This run uses the IHP SG13G2 PDK with a modified .lib file. The gates' delay, capacitance and power values were changed, so the results differ from those of the original IHP SG13G2. The other PDK files (.lef, .gds, wire RC) are unchanged.

==> src/rtl/frame_timing_check.sv <==
// Frame timing checker: measures line width, frame height and pixel XOR
// checksum of each frame and flags width and lval/fval framing errors.
module frame_timing_check #(
    parameter int SENSOR_DAT_WIDTH = 10,
    parameter int CHANNEL_NUM      = 4,
    parameter int CNT_WIDTH        = 16
) (
    input  logic                                  clk,
    input  logic                                  reset,
    input  logic                                  i_fval,
    input  logic                                  i_lval,
    input  logic [SENSOR_DAT_WIDTH*CHANNEL_NUM-1:0] iv_pix_data,
    output logic                                  o_info_valid,
    output logic [CNT_WIDTH-1:0]                  ov_line_width,
    output logic [CNT_WIDTH-1:0]                  ov_frame_height,
    output logic [CNT_WIDTH-1:0]                  ov_frame_cnt,
    output logic [SENSOR_DAT_WIDTH-1:0]           ov_checksum,
    output logic                                  o_width_err,
    output logic                                  o_lval_err
);

    localparam int PW = CNT_WIDTH + $clog2(CHANNEL_NUM) + 1;
    localparam logic [CNT_WIDTH-1:0] CNT_MAX = '1;

    localparam logic [1:0] IDLE   = 2'd0;
    localparam logic [1:0] ACTIVE = 2'd1;
    localparam logic [1:0] REPORT = 2'd2;

    logic [1:0]                  state;
    logic                        fval_dly;
    logic                        lval_dly;
    logic [CNT_WIDTH-1:0]        clk_cnt;
    logic [CNT_WIDTH-1:0]        line_cnt;
    logic [CNT_WIDTH-1:0]        first_width;
    logic [SENSOR_DAT_WIDTH-1:0] csum;
    logic                        werr;
    logic                        lval_err;

    logic                        frame_start;
    logic                        frame_end;
    logic                        line_end;
    logic                        pix_en;
    logic                        lval_bad;
    logic                        take;
    logic [SENSOR_DAT_WIDTH-1:0] pix_xor;
    logic [PW-1:0]               prod;
    logic [CNT_WIDTH-1:0]        line_width;

    logic [CNT_WIDTH-1:0]        clk_cnt_nxt;
    logic [CNT_WIDTH-1:0]        line_cnt_nxt;
    logic [CNT_WIDTH-1:0]        first_width_nxt;
    logic [SENSOR_DAT_WIDTH-1:0] csum_nxt;
    logic                        werr_nxt;

    assign frame_start = ~fval_dly & i_fval;
    assign frame_end   = fval_dly & ~i_fval;
    assign line_end    = lval_dly & (~i_lval | ~i_fval);
    assign pix_en      = i_fval & i_lval;
    assign lval_bad    = i_lval & ~i_fval;
    assign take        = (state == ACTIVE) & frame_end;

    always_comb begin
        pix_xor = '0;
        for (int k = 0; k < CHANNEL_NUM; k++) begin
            pix_xor = pix_xor ^ iv_pix_data[k*SENSOR_DAT_WIDTH +: SENSOR_DAT_WIDTH];
        end
    end

    always_comb begin
        prod = PW'(clk_cnt) * PW'(CHANNEL_NUM);
        if (prod > PW'(CNT_MAX)) begin
            line_width = CNT_MAX;
        end else begin
            line_width = prod[CNT_WIDTH-1:0];
        end
    end

    // Next accumulator values; the report samples these so a line ending
    // together with the frame is already counted.
    always_comb begin
        clk_cnt_nxt     = clk_cnt;
        line_cnt_nxt    = line_cnt;
        first_width_nxt = first_width;
        csum_nxt        = csum;
        werr_nxt        = werr;
        if (pix_en) begin
            if (clk_cnt != CNT_MAX) begin
                clk_cnt_nxt = clk_cnt + 1'b1;
            end
            csum_nxt = csum ^ pix_xor;
        end
        if (line_end) begin
            clk_cnt_nxt = '0;
            if (line_cnt != CNT_MAX) begin
                line_cnt_nxt = line_cnt + 1'b1;
            end
            if (line_cnt == '0) begin
                first_width_nxt = line_width;
            end else if (line_width != first_width) begin
                werr_nxt = 1'b1;
            end
        end
    end

    // fval_dly resets high so a frame already running at release is not
    // mistaken for a frame start.
    always_ff @(posedge clk or posedge reset) begin
        if (reset) begin
            fval_dly <= 1'b1;
            lval_dly <= 1'b0;
        end else begin
            fval_dly <= i_fval;
            lval_dly <= i_fval & i_lval;
        end
    end

    always_ff @(posedge clk or posedge reset) begin
        if (reset) begin
            state <= IDLE;
        end else begin
            case (state)
                IDLE:    if (frame_start) state <= ACTIVE;
                ACTIVE:  if (frame_end) state <= REPORT;
                REPORT:  state <= IDLE;
                default: state <= IDLE;
            endcase
        end
    end

    always_ff @(posedge clk or posedge reset) begin
        if (reset) begin
            clk_cnt     <= '0;
            line_cnt    <= '0;
            first_width <= '0;
            csum        <= '0;
            werr        <= 1'b0;
        end else if (state == IDLE && frame_start) begin
            clk_cnt     <= '0;
            line_cnt    <= '0;
            first_width <= '0;
            csum        <= '0;
            werr        <= 1'b0;
        end else if (state == ACTIVE) begin
            clk_cnt     <= clk_cnt_nxt;
            line_cnt    <= line_cnt_nxt;
            first_width <= first_width_nxt;
            csum        <= csum_nxt;
            werr        <= werr_nxt;
        end
    end

    always_ff @(posedge clk or posedge reset) begin
        if (reset) begin
            lval_err <= 1'b0;
        end else if (take) begin
            lval_err <= 1'b0;
        end else if (lval_bad) begin
            lval_err <= 1'b1;
        end
    end

    always_ff @(posedge clk or posedge reset) begin
        if (reset) begin
            o_info_valid    <= 1'b0;
            ov_line_width   <= '0;
            ov_frame_height <= '0;
            ov_frame_cnt    <= '0;
            ov_checksum     <= '0;
            o_width_err     <= 1'b0;
            o_lval_err      <= 1'b0;
        end else begin
            o_info_valid <= take;
            if (take) begin
                ov_line_width   <= first_width_nxt;
                ov_frame_height <= line_cnt_nxt;
                ov_frame_cnt    <= ov_frame_cnt + 1'b1;
                ov_checksum     <= csum_nxt;
                o_width_err     <= werr_nxt;
                o_lval_err      <= lval_err | lval_bad;
            end
        end
    end

endmodule
==> config.mk <==
export PLATFORM = ihp-sg13g2
export DESIGN_NAME = frame_timing_check
export DESIGN_NICKNAME = d
export VERILOG_FILES = /design/src/rtl/frame_timing_check.sv
export SDC_FILE = /design/constraint.sdc
export NUM_CORES = 1
export LEC_CHECK = 0
export ABC_CLOCK_PERIOD_IN_PS = 3200
export BUFFER_PORTS_ARGS = -buffer_cell sg13g2_buf_2
export CAP_MARGIN = 15
export CORE_MARGIN = 22
export CORE_UTILIZATION = 57
export CTS_CLUSTER_DIAMETER = 150
export DETAILED_ROUTE_END_ITERATION = 16
export LIB_FILES = /design/modified/sg13g2_stdcell_typ_1p20V_25C.lib
export PLACE_DENSITY = 0.91
export SLEW_MARGIN = 20
export SYNTH_ARGS = -nofsm -noshare
export SYNTH_HDL_FRONTEND = slang
export SYNTH_SLANG_ARGS = --single-unit
==> constraint.sdc <==
create_clock -name clk -period 3.2 [get_ports clk]
set_clock_uncertainty 0.15 [all_clocks]
set_input_delay 0 -clock clk [delete_from_list [all_inputs] [get_ports clk]]
set_output_delay 0 -clock clk [all_outputs]
set_load 0.1 [all_outputs]
==> ihp-sg13g2_excerpts/config.mk <==
# From ihp-sg13g2/config.mk (excerpt)
# A value set with ?= is a default, which the design's own settings replace.
export DONT_USE_CELLS += \
sg13g2_lgcp_1 \
sg13g2_sighold \
sg13g2_slgcp_1 \
sg13g2_dfrbp_2
export IO_PLACER_V ?= Metal2
export IO_PLACER_H ?= Metal3
export MIN_ROUTING_LAYER    ?= Metal2
export MAX_ROUTING_LAYER    ?= Metal5
==> ihp-sg13g2_excerpts/tech.lef <==
# From ihp-sg13g2/lef/sg13g2_tech.lef (excerpt)
LAYER Metal1
  TYPE ROUTING ;
  DIRECTION HORIZONTAL ;
  PITCH 0.42 ;
  WIDTH 0.16 ;
END Metal1
LAYER Metal2
  TYPE ROUTING ;
  DIRECTION VERTICAL ;
  PITCH 0.48 ;
  WIDTH 0.20 ;
END Metal2
LAYER Metal3
  TYPE ROUTING ;
  DIRECTION HORIZONTAL ;
  PITCH 0.42 ;
  WIDTH 0.20 ;
END Metal3
LAYER Metal4
  TYPE ROUTING ;
  DIRECTION VERTICAL ;
  PITCH 0.48 ;
  WIDTH 0.20 ;
END Metal4
LAYER Metal5
  TYPE ROUTING ;
  DIRECTION HORIZONTAL ;
  PITCH 0.42 ;
  WIDTH 0.20 ;
END Metal5
# From ihp-sg13g2/lef/sg13g2_stdcell.lef (excerpt)
SITE CoreSite
  CLASS CORE ;
  SIZE 0.48 BY 3.78 ;
END CoreSite
==> ihp-sg13g2_excerpts/setRC.tcl <==
# From ihp-sg13g2/setRC.tcl (excerpt)
# kohm/um and pF/um, for estimates until the routed wires are extracted.
set_layer_rc -layer Metal2 -resistance 2.53519E-03 -capacitance 1.69121E-04
set_layer_rc -layer Metal3 -resistance 1.54329E-03 -capacitance 1.82832E-04
set_layer_rc -layer Metal4 -resistance 6.31424E-04 -capacitance 1.66454E-04
set_layer_rc -layer Metal5 -resistance 6.84051E-04 -capacitance 8.57431E-05
set_wire_rc -signal -resistance 2.07259E-03 -capacitance 1.73072E-04
set_wire_rc -clock -resistance 2.48603E-03 -capacitance 1.44812E-04
==> ihp-sg13g2_excerpts/modified/cells.lib <==
/* modified .lib: these are not the original PDK's values */
/* An excerpt, not the whole library; the values are the modified ones that the flow read. Cells:
   for some kinds of gate, the type with the most instances after synthesis (run 1). It also covers
   part of the worst setup path after layout (run 1). Some of that path's arcs have their delay
   table, with only the index points near the path's slews and loads. The other tables are samples,
   cut to their first index points. Other cells, attributes and tables are omitted. */
/* /design/modified/sg13g2_stdcell_typ_1p20V_25C.lib (modified) */
library (sg13g2_stdcell_typ_1p20V_25C) {
  delay_model : table_lookup;
  capacitive_load_unit (1,pf);
  leakage_power_unit : "1pW";
  time_unit : "1ns";
  voltage_unit : "1V";
  nom_voltage : 1.2;
  power_lut_template (POWER_7x7ds1) {
    variable_1 : input_transition_time;
    variable_2 : total_output_net_capacitance;
  }
  lu_table_template (TIMING_DELAY_7x7ds1) {
    variable_1 : input_net_transition;
    variable_2 : total_output_net_capacitance;
  }
  power_lut_template (passive_POWER_7x1ds1) {
    variable_1 : input_transition_time;
  }
  cell (sg13g2_a21oi_1) {
    area : 9.072;
    cell_leakage_power : 256.428;
    pin (Y) {
      direction : "output";
      function : "!((A1*A2)+B1)";
      timing () {
        related_pin : "A1";
        timing_sense : negative_unate;
        timing_type : combinational;
        cell_rise (TIMING_DELAY_7x7ds1) {
          index_1 ("0.0186, 0.0966");
          index_2 ("0.001, 0.0234, 0.039");
          values ( \
            "0.041281, 0.157259, 0.236488", \
            "0.0639301, 0.185823, 0.265425" \
          );
        }
      }
    }
    pin (A1) {
      direction : "input";
      capacitance : 0.00226044;
    }
    pin (A2) {
      direction : "input";
      capacitance : 0.00228712;
    }
    pin (B1) {
      direction : "input";
      capacitance : 0.00215872;
    }
  }
  cell (sg13g2_and2_1) {
    area : 9.072;
    cell_leakage_power : 176.141;
    pin (X) {
      direction : "output";
      function : "(A*B)";
      timing () {
        related_pin : "A";
        timing_sense : positive_unate;
        timing_type : combinational;
        cell_rise (TIMING_DELAY_7x7ds1) {
          index_1 ("0.0186, 0.0966");
          index_2 ("0.001, 0.0234, 0.039");
          values ( \
            "0.052375, 0.106715, 0.14124", \
            "0.0778049, 0.132914, 0.167379" \
          );
        }
      }
    }
    pin (A) {
      direction : "input";
      capacitance : 0.00193235;
    }
    pin (B) {
      direction : "input";
      capacitance : 0.00192745;
    }
  }
  cell (sg13g2_buf_1) {
    area : 7.2576;
    cell_leakage_power : 199.674;
    pin (X) {
      direction : "output";
      function : "A";
      timing () {
        related_pin : "A";
        timing_sense : positive_unate;
        timing_type : combinational;
        cell_rise (TIMING_DELAY_7x7ds1) {
          index_1 ("0.0186, 0.0966, 0.174");
          index_2 ("0.001, 0.0234, 0.039");
          values ( \
            "0.05318, 0.123387, 0.170013", \
            "0.0887825, 0.159674, 0.206376", \
            "0.111053, 0.182734, 0.229347" \
          );
        }
      }
    }
    pin (A) {
      direction : "input";
      capacitance : 0.00215022;
    }
  }
  cell (sg13g2_dfrbpq_1) {
    area : 48.9888;
    cell_leakage_power : 1102.71;
    pin (Q) {
      direction : "output";
      function : "IQ";
      timing () {
        related_pin : "CLK";
        timing_sense : non_unate;
        timing_type : rising_edge;
        cell_fall (TIMING_DELAY_7x7ds1) {
          index_1 ("0.0186, 0.0966, 0.174");
          index_2 ("0.0234, 0.039, 0.0648");
          values ( \
            "0.259306, 0.302226, 0.373065", \
            "0.306098, 0.349188, 0.419989", \
            "0.337413, 0.380456, 0.451235" \
          );
        }
      }
    }
    pin (CLK) {
      direction : "input";
      capacitance : 0.00249271;
      internal_power () {
        rise_power (passive_POWER_7x1ds1) {
          index_1 ("0.0186, 0.0966");
          values ( \
            "0.0129248, 0.0124728" \
          );
        }
      }
    }
    pin (D) {
      direction : "input";
      capacitance : 0.00127766;
    }
    pin (RESET_B) {
      direction : "input";
      capacitance : 0.00457799;
    }
    ff (IQ,IQN) {
      clear : "RESET_B'";
      clocked_on : "CLK";
      next_state : "D";
    }
  }
  cell (sg13g2_inv_1) {
    area : 5.4432;
    cell_leakage_power : 78.124;
    pin (Y) {
      direction : "output";
      function : "!(A)";
      timing () {
        related_pin : "A";
        timing_sense : negative_unate;
        timing_type : combinational;
        cell_rise (TIMING_DELAY_7x7ds1) {
          index_1 ("0.0186, 0.0966, 0.174");
          index_2 ("0.001, 0.0234, 0.039");
          values ( \
            "0.0187139, 0.0772562, 0.116605", \
            "0.0362484, 0.115915, 0.156831", \
            "0.045008, 0.146537, 0.192226" \
          );
        }
      }
    }
    pin (A) {
      direction : "input";
      capacitance : 0.00255203;
    }
  }
  cell (sg13g2_mux2_1) {
    area : 18.144;
    cell_leakage_power : 500.068;
    pin (X) {
      direction : "output";
      function : "(!S*A0)+(S*A1)";
      timing () {
        related_pin : "A0";
        timing_sense : positive_unate;
        timing_type : combinational;
        cell_rise (TIMING_DELAY_7x7ds1) {
          index_1 ("0.0186, 0.0966, 0.174");
          index_2 ("0.001, 0.0234, 0.039");
          values ( \
            "0.0917597, 0.173782, 0.225339", \
            "0.133007, 0.215416, 0.267085", \
            "0.161076, 0.244522, 0.296357" \
          );
        }
      }
    }
    pin (A0) {
      direction : "input";
      capacitance : 0.00214102;
    }
    pin (A1) {
      direction : "input";
      capacitance : 0.00222115;
    }
    pin (S) {
      direction : "input";
      capacitance : 0.00388874;
    }
  }
  cell (sg13g2_nand2_1) {
    area : 7.2576;
    cell_leakage_power : 121.056;
    pin (Y) {
      direction : "output";
      function : "!(A*B)";
    }
    pin (A) {
      direction : "input";
      capacitance : 0.0023376;
    }
    pin (B) {
      direction : "input";
      capacitance : 0.00241228;
    }
  }
  cell (sg13g2_nand4_1) {
    area : 10.8864;
    pin (Y) {
      direction : "output";
      function : "!(A*B*C*D)";
      timing () {
        related_pin : "D";
        timing_sense : negative_unate;
        timing_type : combinational;
        cell_fall (TIMING_DELAY_7x7ds1) {
          index_1 ("0.174, 0.3294");
          index_2 ("0.001, 0.0234, 0.039");
          values ( \
            "0.099935, 0.247614, 0.345138", \
            "0.120467, 0.279672, 0.379648" \
          );
        }
      }
    }
    pin (A) {
      direction : "input";
      capacitance : 0.00232553;
    }
    pin (B) {
      direction : "input";
      capacitance : 0.00243838;
    }
    pin (C) {
      direction : "input";
      capacitance : 0.00245355;
    }
    pin (D) {
      direction : "input";
      capacitance : 0.00242947;
    }
  }
  cell (sg13g2_nor2_1) {
    area : 7.2576;
    cell_leakage_power : 105.313;
    pin (Y) {
      direction : "output";
      function : "!(A+B)";
    }
    pin (A) {
      direction : "input";
      capacitance : 0.00301027;
    }
    pin (B) {
      direction : "input";
      capacitance : 0.00288987;
    }
  }
  cell (sg13g2_nor4_1) {
    area : 10.8864;
    pin (Y) {
      direction : "output";
      function : "!(A+B+C+D)";
      timing () {
        related_pin : "B";
        timing_sense : negative_unate;
        timing_type : combinational;
        cell_rise (TIMING_DELAY_7x7ds1) {
          index_1 ("0.0966, 0.174, 0.3294");
          index_2 ("0.001, 0.0234, 0.039");
          values ( \
            "0.19453, 0.577873, 0.840766", \
            "0.218497, 0.607909, 0.871352", \
            "0.252303, 0.665246, 0.929945" \
          );
        }
      }
    }
    pin (A) {
      direction : "input";
      capacitance : 0.00295688;
    }
    pin (B) {
      direction : "input";
      capacitance : 0.00297297;
    }
    pin (C) {
      direction : "input";
      capacitance : 0.00294261;
    }
    pin (D) {
      direction : "input";
      capacitance : 0.00280426;
    }
  }
  cell (sg13g2_o21ai_1) {
    area : 9.072;
    cell_leakage_power : 181.095;
    pin (Y) {
      direction : "output";
      function : "!((A1+A2)*B1)";
      timing () {
        related_pin : "A2";
        timing_sense : negative_unate;
        timing_type : combinational;
        cell_rise (TIMING_DELAY_7x7ds1) {
          index_1 ("0.0186, 0.0966");
          index_2 ("0.001, 0.0234, 0.039");
          values ( \
            "0.0672564, 0.248819, 0.372296", \
            "0.101082, 0.289791, 0.413673" \
          );
        }
        cell_fall (TIMING_DELAY_7x7ds1) {
          index_1 ("0.0966, 0.174");
          index_2 ("0.001, 0.0234");
          values ( \
            "0.0719504, 0.194052", \
            "0.086562, 0.2273" \
          );
        }
      }
      internal_power () {
        related_pin : "B1";
        rise_power (POWER_7x7ds1) {
          index_1 ("0.0186, 0.0966, 0.174");
          index_2 ("0.001, 0.0234, 0.039");
          values ( \
            "0.00207137, 0.00269951, 0.00269018", \
            "0.00188378, 0.00241082, 0.00245849", \
            "0.00206514, 0.0022339, 0.00240067" \
          );
        }
      }
    }
    pin (A1) {
      direction : "input";
      capacitance : 0.00296696;
    }
    pin (A2) {
      direction : "input";
      capacitance : 0.00293973;
    }
    pin (B1) {
      direction : "input";
      capacitance : 0.00282447;
    }
  }
  cell (sg13g2_or3_1) {
    area : 12.7008;
    cell_leakage_power : 191.419;
    pin (X) {
      direction : "output";
      function : "(A+B+C)";
      timing () {
        related_pin : "A";
        timing_sense : positive_unate;
        timing_type : combinational;
        cell_rise (TIMING_DELAY_7x7ds1) {
          index_1 ("0.0186, 0.0966, 0.174");
          index_2 ("0.001, 0.0234, 0.039");
          values ( \
            "0.0593919, 0.121621, 0.161834", \
            "0.0970066, 0.159599, 0.199775", \
            "0.12258, 0.186177, 0.226318" \
          );
        }
      }
    }
    pin (A) {
      direction : "input";
      capacitance : 0.00191973;
    }
    pin (B) {
      direction : "input";
      capacitance : 0.00187045;
    }
    pin (C) {
      direction : "input";
      capacitance : 0.00177828;
    }
  }
  cell (sg13g2_xnor2_1) {
    area : 14.5152;
    cell_leakage_power : 377.848;
    pin (Y) {
      direction : "output";
      function : "!(A^B)";
      timing () {
        related_pin : "A";
        timing_sense : non_unate;
        timing_type : combinational;
        cell_rise (TIMING_DELAY_7x7ds1) {
          index_1 ("0.0186, 0.0966, 0.174");
          index_2 ("0.001, 0.0234");
          values ( \
            "0.0712589, 0.244204", \
            "0.107339, 0.286344", \
            "0.129752, 0.322741" \
          );
        }
      }
      internal_power () {
        related_pin : "B";
        rise_power (POWER_7x7ds1) {
          index_1 ("0.0186, 0.0966, 0.174");
          index_2 ("0.001, 0.0234");
          values ( \
            "0.014557, 0.0144965", \
            "0.01394, 0.0142285", \
            "0.0139502, 0.014254" \
          );
        }
      }
    }
    pin (A) {
      direction : "input";
      capacitance : 0.00562179;
    }
    pin (B) {
      direction : "input";
      capacitance : 0.00508831;
    }
  }
}
(results with the modified .lib)
## Word level (Yosys, flattened, before mapping)

Cells that the tools add are included.

| word-level totals | value |
|---|---|
| register bits after elaboration | 125 |
| input bits | 44 |
| output and inout port bits | 61 |
| word-level logic and storage cells | 77 |

| operators by class | value |
|---|---|
| add/sub/neg operators | 3 |
| magnitude comparators | 1 |
| equality and inequality tests | 6 |
| multiplexer cells | 27 |
| bitwise operators | 15 |
| reductions and logical operators | 9 |

Operator list:

| operator | number |
|---|---|
| $mux 16 | 14 |
| $add 16x1->16 const B | 3 |
| $xor 10x10->10 | 4 |
| $ne 16x16->1 const B | 2 |
| $mux 10 | 3 |
| $gt 18x16->1 const B | 1 |
| $logic_not 16->1 | 1 |
| $ne 16x16->1 | 1 |
| $mux 1 | 7 |
| $and 1x1->1 | 6 |
| $reduce_bool 3->1 | 2 |
| $mux 2 | 2 |
| $ne 2x2->1 const B | 2 |
| $pmux 2 s2 | 1 |
| $reduce_bool 2->1 | 2 |
| $not 1->1 | 3 |
| $reduce_and 3->1 | 1 |
| $eq 2x1->1 const B | 1 |
| $logic_not 2->1 | 1 |
| $or 1x1->1 | 2 |
| $reduce_and 2->1 | 1 |
| $logic_and 1x1->1 | 1 |

## Depth between registers and ports, before layout

Gate-level depths: netlist (run 1).

| depth | value |
|---|---|
| word-level depth | 8 |
| mapped depth | 10 |
| depth with buffers taken out | 7 |

## Worst setup path before layout (run 1)

No wires, ideal clock.

| path | value |
|---|---|
| path type | reg-to-reg |
| start | register ov_frame_cnt[0] |
| end | register ov_frame_cnt[15] |
| setup time | 0.186 ns |
| data arrival time | 1.598 ns |
| data required time | 2.864 ns |
| slack | 1.265 ns |
| cell stages (with the launch flop) | 8 |
| path buffers | 1 |
| period minus slack after synthesis | 1.935 ns |
| cells stage by stage | dfrbpq_1 > and2_1 > and4_1 > buf_2 > nand3_1 > nor4_2 > nand4_1 > xnor2_1 |

| on the way | value |
|---|---|
| word-level cells in the longest chain between the ends | 1 |

Ends and longest elaborated chain:

| what | line | text |
|---|---|---|
| start: declaration | 16 | `output logic [CNT_WIDTH-1:0] ov_frame_cnt,` |
| start signal: assignment | 176 | `ov_frame_cnt <= ov_frame_cnt + 1'b1;` |
| $add 16x1->16 | 176 |  |

Every way passes these cells.
A chain may end at the register's enable or synchronous reset.

## Worst setup path in the final report (run 1)

| path | value |
|---|---|
| start | register line_cnt[6] |
| end | register ov_line_width[3] |

| on the way | value |
|---|---|
| word-level cells in the longest chain between the ends | 3 |

Ends and longest elaborated chain:

| what | line | text |
|---|---|---|
| start: declaration | 33 | `logic [CNT_WIDTH-1:0] line_cnt;` |
| start signal: assignment | 145 | `line_cnt <= line_cnt_nxt;` |
| $logic_not 16->1 | 97 | `if (line_cnt == '0) begin` |
| $mux 16 | 97 |  |
| $mux 16 | 92 | `if (line_end) begin` |
| end signal: assignment | 174 | `ov_line_width <= first_width_nxt;` |
| end: declaration | 14 | `output logic [CNT_WIDTH-1:0] ov_line_width,` |

Every way passes these cells.

## Use of the excerpt's cells after synthesis (run 1)

Instances and area:

| cell | number | total area (um2) |
|---|---|---|
| dfrbpq_1 | 125 | 6123.6 |
| o21ai_1 | 100 | 907.2 |
| nand2_1 | 82 | 595.1 |
| xnor2_1 | 59 | 856.4 |
| nor2_1 | 59 | 428.2 |
| buf_1 | 38 | 275.8 |
| inv_1 | 37 | 201.4 |
| a21oi_1 | 28 | 254.0 |
| nand4_1 | 19 | 206.8 |
| nor4_1 | 10 | 108.9 |
| mux2_1 | 9 | 163.3 |
| and2_1 | 8 | 72.6 |
| or3_1 | 5 | 63.5 |
| types not in the excerpt (20) | 152 | 1612.5 |
| all cells | 731 | 11869.3 |

## Cell delays on the worst setup path of the routed design (run 1)

With extracted wires. A load is pins plus wire; the timer also models wire resistance, so a delay can differ from the table's value at that load.

| launch | value |
|---|---|
| path type | reg-to-reg |
| launch clock arrival | 0.3795 ns |

Arc by arc:

| cell | timing arc | edge in and out | wire delay to the input (ns) | slew at the input (ns) | load (pF) | arc delay (ns) | output arrival (ns) |
|---|---|---|---|---|---|---|---|
| dfrbpq_1 | CLK to Q | rise to fall | 0.0000 | 0.0229 | 0.0269 | 0.2711 | 0.6506 |
| nor4_1 | B to Y | fall to rise | 0.0004 | 0.1092 | 0.0066 | 0.2951 | 0.9462 |
| nand4_1 | D to Y | rise to fall | 0.0001 | 0.2473 | 0.0207 | 0.2438 | 1.1901 |
| nor2_2 | B to Y | fall to rise | 0.0004 | 0.2153 | 0.0168 | 0.2025 | 1.3930 |
| buf_1 | A to X | rise to rise | 0.0001 | 0.1687 | 0.0337 | 0.2117 | 1.6048 |
| buf_1 | A to X | rise to rise | 0.0006 | 0.1536 | 0.0293 | 0.1940 | 1.7993 |
| buf_1 | A to X | rise to rise | 0.0005 | 0.1345 | 0.0293 | 0.1883 | 1.9882 |
| o21ai_1 | A2 to Y | rise to fall | 0.0006 | 0.1345 | 0.0056 | 0.1063 | 2.0951 |
| o21ai_1 | A2 to Y | fall to rise | 0.0001 | 0.0723 | 0.0033 | 0.1100 | 2.2051 |

| at the end point | value |
|---|---|
| data arrival time | 2.2052 ns |
| data required time | 3.2659 ns |
| slack | 1.0608 ns |

(results with the modified .lib)
==> flow_metrics.py, run 1 <==
metrics = {
    "cells_and_area": {
        "area_growth_pct": 20.5,
        "layout-drive-gt1-share_pct": 18.9,
        "fill_cells": 878,
        "final_nets": 930,
        "n_antenna_cell": 0,
    },
    "floorplan": {
        "coreArea_um2": 20100,
        "ios": 105,
        "tap-cell-count": 0,
        "die_h_um": 188,
        "num_rows": 37,
        "dieArea_um2": 35500,
        "start_util_pct": 58.9,
        "dieWidth_um": 188,
    },
    "synthesis": {
        "synth_most_common_cell": "dfrbpq_1",
        "synthTopCellsByArea": "dfrbpq_1 (52%), o21ai_1 (7.6%), xnor2_1 (7.2%), nand2_1 (5.0%), nor2_1 (3.6%)",
        "ys.flop_type": "dfrbpq_1",
        "synth.distinct_cells": 33,
        "synth_top_area_share_pct": 51.6,
        "ys_seq_area_share_pct": 51.6,
        "ys_ff_latch": 125,
        "yosys_warnings": 1,
        "yosys.area.top_type": "dfrbpq_1",
        "synth_area_um2": 11900,
        "syn-num-nets": 775,
        "syn_area_per_cell_um2": 16.2,
        "synth_commonest_cells": "dfrbpq_1 (125), o21ai_1 (100), nand2_1 (82)",
        "synthCells": 731,
    },
    "sta": {
        "drv_fanout": 1,
        "layout_min_cycle_time_ns": 2.14,
        "hold_ws_ns": 0.0153,
        "tightest_slew_ns": 0.407,
        "max_freq_ghz": 0.467,
        "hold_violations": 0,
        "rsz0062_at_grt": "no",
        "slew_headroom_pct": 83.8,
        "period_share_pct": 66.9,
        "fin_tns_setup_ns": 0,
        "finalSetupViolations": 0,
        "drv_slew": 0,
    },
    "hold_path": {
        "holdCritPathClass": "in2reg",
    },
    "job": {
        "drv_cap": 0,
    },
    "cts": {
        "clockBufferDepth": 3,
        "cts_root_buf": "buf_8",
        "tritoncts": "built",
        "cts.htree.levels": 5,
        "clock_sinks": 125,
        "insertion_delay_ns": 0.38,
        "clkTransAtPathRegs_ns": 0.02,
        "cts_made_buffers": 49,
        "cts_resized": 0,
    },
    "drt": {
        "drc": 0,
        "initialDrtViolationCount": 472,
        "wl_per_cell_um": 27.8,
        "dr.pass1.iters": 4,
        "wirelength_um": 24700,
        "vias": 5825,
        "via_per_inst": 6.57,
        "antenna_left": 0,
    },
    "status": {
        "violations": "fanout limit",
        "status": "finished, violations left",
    },
    "setup_path": {
        "endpoint_kind": "register",
        "cp_max_fo": 8,
        "critPathMaxStageDelay_ns": 0.30,
        "crit_type": "reg2reg",
        "crit_chain": "nor4_1 -> nand4_1 -> nor2_2 -> buf_1 -> buf_1 -> buf_1 -> o21ai_1 -> o21ai_1",
        "worst-path-buf-inv": 3,
        "startpoint_type": "register",
        "required_ns": 3.27,
        "arrival_ns": 2.21,
        "crit_top_cell": "buf_1",
        "slowest_stage": "nor4_1",
        "path_delay_family": "simple AND/OR/NAND/NOR gates",
    },
    "global_route": {
        "gr-total-overflow": 0,
        "grt_max_degree": 17,
        "gr-usage-all-layers_pct": 9.29,
        "grt_first_pass_wirelength_um": 39000,
        "grt_pass1_vias": 5722,
        "grt_antenna_before_repair": 0,
    },
    "power_and_ir_drop": {
        "ir_drop_mv": 5.55,
        "leakage_nw": 752,
        "p_per_area_nw_per_um2": 522,
        "p_total_mw": 7.47,
    },
    "placed_design": {
        "place_congestion": 0.521,
        "dp_hpwl_um": 17700,
        "port_buffers": 104,
    },
}
## cells in the final DEF, fill, tap and decap left out
cell type | synthesis | routed
nor3_2 | 3 | 3
nor2_2 | 3 | 3
dfrbpq_1 | 125 | 125
nand2_1 | 82 | 82
nor4_1 | 10 | 10
and3_1 | 1 | 1
nand2_2 | 1 | 1
and3_2 | 3 | 3
dlygate4sd3_1 | 0 | 3
and2_1 | 8 | 8
nand3_1 | 32 | 32
nor2_1 | 59 | 59
or3_1 | 5 | 5
a221oi_1 | 6 | 6
mux2_1 | 9 | 9
nand2b_2 | 1 | 1
buf_2 | 22 | 104
and4_1 | 1 | 1
inv_1 | 37 | 40
nor3_1 | 21 | 21
buf_8 | 0 | 33
a21oi_1 | 28 | 28
a21o_1 | 13 | 13
xnor2_1 | 59 | 59
nor4_2 | 2 | 2
nor2b_1 | 13 | 13
nor2b_2 | 2 | 2
or2_1 | 2 | 2
o21ai_1 | 100 | 100
nand4_1 | 19 | 19
a22oi_1 | 13 | 13
buf_16 | 0 | 16
nand2b_1 | 5 | 5
xor2_1 | 6 | 6
buf_1 | 38 | 59
## worst paths after layout
| check | start | endpoint | slack [ns] | cells past startpoint |
|---|---|---|---|---|
| worst max-delay path | line_cnt[6]$_DFFE_PP0P_ | ov_line_width[3]$_DFFE_PP0P_ | 1.06 | 8 |
| worst min-delay path | iv_pix_data[26] | ov_checksum[6]$_DFFE_PP0P_ | 0.02 | 6 |
| worst max register to register | line_cnt[6]$_DFFE_PP0P_ | ov_line_width[3]$_DFFE_PP0P_ | 1.06 | 8 |
| worst min register to register | ov_checksum[2]$_DFFE_PP0P_ | ov_checksum[2]$_DFFE_PP0P_ | 0.18 | 2 |
| max in group asynchronous | reset | ov_checksum[4]$_DFFE_PP0P_ | 1.82 | 6 |
| min in group asynchronous | reset | line_cnt[15]$_DFFE_PP0P_ | 0.24 | 3 |
## routing by layer
metal	wire (µm)	GRT usage (%)	part of all wire, %	up-vias
Metal1	-	-	-	2886
Metal3	9670	12.8	39	242
Metal4	1310	0.138	5.3	7
Metal2	13700	25.7	55	2690
Metal5	36	0	0.15	-
## tightest hold or removal path, stage by stage
cell,delay [ns]
buf_2,0.06
xnor2_1,0.08
xnor2_1,0.10
nor2_1,0.06
xnor2_1,0.13
o21ai_1,0.07
## stage by stage
stage / std cells / setup WS, ns / utilization [%] / instance area (µm²)
after floorplan: 731 / 0.958 / - / 11900
after global placement: 832 / 1.18 / 63.2 / 12700
after detailed placement: 832 / 1.07 / 63.2 / 12700
after CTS: 887 / 1.07 / 71.0 / 14300
after global routing: 887 / 0.855 / 71.0 / 14300
final: 887 / 1.06 / 71.0 / 14300
## registers in the layout (all words and copies together) (netlist names)
register         count
o_info_valid         1
ov_checksum         10
ov_line_width       16
ov_frame_height     16
lval_err             1
o_lval_err           1
csum                10
lval_dly             1
o_width_err          1
clk_cnt             16
ov_frame_cnt        16
line_cnt            16
state                2
werr                 1
fval_dly             1
first_width         16
## kinds of logic after synthesis
| family | share of synthesized area [%] |
|---|---|
| compound gates | 13.1 |
| flops | 51.6 |
| buf+inv | 5.95 |
| mux | 1.38 |
| simple gates | 20.0 |
| xor+xnor | 7.95 |
## area by class of cell
type,instances,area (µm²),share of cell area [%]
Clock inverter,3,16.3,0.114
Timing Repair Buffer,166,1420,9.93
Inverter,37,201,1.41
Multi-Input combinational cell,507,5040,35.2
Sequential cell,125,6120,42.8
Clock buffer,49,1500,10.5
## what timing repair did
item                      CTS  global route
hold endpoints to repair   30             0
hold buffers                3             0
setup buffers               0             0
## power by group
part / total [mW] / switching (mW) / internal, mW
Clock: 3.14 / 0.558 / 2.58
Combinational: 1.34 / 0.899 / 0.437
Sequential: 2.99 / 0.106 / 2.89
Note: power is estimated with default switching activity, not from simulation.
==> inputs of run 2 (changes only) <==
--- a/config.mk
+++ b/config.mk
@@ -5,15 +5,15 @@
 export SDC_FILE = /design/constraint.sdc
 export NUM_CORES = 1
 export LEC_CHECK = 0
-export ABC_CLOCK_PERIOD_IN_PS = 3200
+export ABC_CLOCK_PERIOD_IN_PS = 1900
 export BUFFER_PORTS_ARGS = -buffer_cell sg13g2_buf_2
 export CAP_MARGIN = 15
 export CORE_MARGIN = 22
-export CORE_UTILIZATION = 57
+export CORE_UTILIZATION = 52
 export CTS_CLUSTER_DIAMETER = 150
 export DETAILED_ROUTE_END_ITERATION = 16
 export LIB_FILES = /design/modified/sg13g2_stdcell_typ_1p20V_25C.lib
-export PLACE_DENSITY = 0.91
+export PLACE_DENSITY = 0.87
 export SLEW_MARGIN = 20
 export SYNTH_ARGS = -nofsm -noshare
 export SYNTH_HDL_FRONTEND = slang
==> constraint.sdc (replaced) <==
create_clock -name clk -period 1.9 [get_ports clk]
set_clock_uncertainty 0.15 [all_clocks]
set_input_delay 0 -clock clk [delete_from_list [all_inputs] [get_ports clk]]
set_output_delay 0 -clock clk [all_outputs]
set_load 0.1 [all_outputs]
(results with the modified .lib)
==> run 2 against run 1 <==
Highest routed layer unchanged. The run still ends with fanout limit unresolved. Register-to-register slack got worse by 0.95 ns. Maximum frequency rose by 20%. Global-route usage fell by 0.46 points.
==> flow_metrics.py, run 2 (same netlist as run 1, synthesis figures left out) <==
metrics = {
    "status": {
        "status": "finished, violations left",
        "violations": "fanout limit",
    },
    "cells_and_area": {
        "final_nets": 949,
        "final_cell_mix": "dfrbpq_1 (121), buf_2 (105), o21ai_1 (100)",
        "n_antenna_cell": 0,
        "layout-drive-gt1-share_pct": 19.6,
        "layout_commonest_cell": "dfrbpq_1",
        "area_growth_pct": 22.4,
        "final_area_um2": 14500,
    },
    "sta": {
        "hold_violations": 0,
        "drv_slew": 0,
        "max_freq_ghz": 0.560,
        "rsz0062_at_grt": "no",
        "period_share_pct": 94.0,
        "hold_ws_ns": 0.0193,
        "finalSetupViolations": 0,
        "slew_headroom_pct": 84.3,
        "tightest_slew_ns": 0.393,
        "fin_tns_setup_ns": 0,
        "layout_min_cycle_time_ns": 1.79,
        "drv_fanout": 1,
        "setup_ws_ns": 0.114,
    },
    "setup_path": {
        "crit_type": "reg2reg",
        "crit_chain": "nor4_1 -> nand4_1 -> nor2_2 -> buf_2 -> o21ai_1 -> buf_1 -> nand2_1 -> o21ai_1",
        "cp_max_fo": 8,
        "slowest_stage": "nor4_1",
        "endpoint_kind": "register",
        "r2r_slack_ns": 0.11,
        "worst-path-buf-inv": 2,
        "startpoint_type": "register",
        "critPathMaxStageDelay_ns": 0.28,
        "path_delay_family": "simple AND/OR/NAND/NOR gates",
        "arrival_ns": 1.87,
        "crit_top_cell": "o21ai_1",
        "required_ns": 1.98,
    },
    "cts": {
        "cts_root_buf": "buf_8",
        "clkTransAtPathRegs_ns": 0.02,
        "cts_setup_buffers": 0,
        "insertion_delay_ns": 0.40,
        "cts_resized": 0,
        "cts.htree.levels": 5,
        "tritoncts": "built",
        "clock_sinks": 125,
        "clockBufferDepth": 3,
        "hold_buffers": 3,
        "cts_made_buffers": 49,
    },
    "hold_path": {
        "holdCritPathClass": "in2reg",
    },
    "floorplan": {
        "ios": 105,
        "dieWidth_um": 195,
        "tap-cell-count": 0,
        "coreArea_um2": 22200,
        "num_rows": 39,
        "dieArea_um2": 38100,
        "start_util_pct": 53.4,
        "die_h_um": 195,
    },
    "power_and_ir_drop": {
        "ir_drop_mv": 16.8,
        "pwr-share-seq_pct": 39.9,
        "intPower_mw": 10.0,
        "p_per_area_nw_per_um2": 869,
        "p_switching_mw": 2.63,
        "clkPwrFrac_pct": 41.8,
        "p_comb_share_pct": 18.3,
        "swShare_pct": 20.8,
        "p_total_mw": 12.6,
        "leakage_nw": 914,
    },
    "job": {
        "drv_cap": 0,
    },
    "drt": {
        "dr.pass1.iters": 5,
        "wl_per_cell_um": 27.6,
        "vias": 5938,
        "initialDrtViolationCount": 404,
        "antenna_left": 0,
        "drc": 0,
        "via_per_inst": 6.55,
        "wirelength_um": 25000,
    },
    "placed_design": {
        "dpl_cell_area_um2": 13000,
        "dp_slack_ns": 0.168,
        "place_congestion": 0.537,
        "port_buffers": 104,
        "dp_hpwl_um": 18000,
    },
    "global_route": {
        "grt_pass1_vias": 5823,
        "grt_first_pass_wirelength_um": 39600,
        "gr-usage-all-layers_pct": 8.83,
        "grt_antenna_before_repair": 0,
        "gr-total-overflow": 0,
        "grt_max_degree": 17,
    },
}
[run 2: layout make-up]
type	instances	area, µm²
Timing Repair Buffer	185	1630
Fill cell	1030	7690
Sequential cell	125	6130
Inverter	37	203
Clock buffer	50	1510
Clock inverter	3	16.3
Multi-Input combinational cell	507	5040
[run 2: metal layers]
layer	track usage (%)	vias to the layer above	routed length (µm)
Metal5	0	-	8
Metal4	0.139	2	1380
Metal3	12.6	259	10100
Metal2	23.9	2740	13500
Metal1	-	2937	-
[run 2: tightest hold or removal path, delay by kind of cell]
kind	cells	cell delay, ns
and+or+nand+nor	1	0.06
xor gates and xnor gates	3	0.32
buffers and inverters	1	0.06
AOI/OAI and AO/OA	1	0.07
[run 2: per-stage QoR]
stage	utilization [%]	cells
6_report	65.4	907
5_1_grt	65.4	907
4_1_cts	65.4	907
3_5_place_dp	58.3	851
3_3_place_gp	58.3	851
2_1_floorplan	-	731
[run 2: worst paths after layout]
| check | start | endpoint | cells after the start |
|---|---|---|---|
| max | line_cnt[6]$_DFFE_PP0P_ | first_width[9]$_DFFE_PP0P_ | 8 |
| min | iv_pix_data[23] | csum[3]$_DFFE_PP0P_ | 6 |
| max reg2reg | line_cnt[6]$_DFFE_PP0P_ | first_width[9]$_DFFE_PP0P_ | 8 |
| min reg2reg | ov_checksum[8]$_DFFE_PP0P_ | ov_checksum[8]$_DFFE_PP0P_ | 2 |
| max in group asynchronous | reset | clk_cnt[14]$_DFFE_PP0P_ | 5 |
| min in group asynchronous | reset | ov_frame_cnt[5]$_DFFE_PP0P_ | 3 |
[run 2: power groups by stage]
stage          Combinational (mW)  Clock, mW  Sequential, mW
4_1_cts                      2.31       5.30            5.04
3_5_place_dp                 2.28          0            5.07
5_1_grt                      2.42       5.46            5.07
2_1_floorplan               0.724          0            6.02
6_report                     2.31       5.28            5.04
3_3_place_gp                 2.25          0            5.06
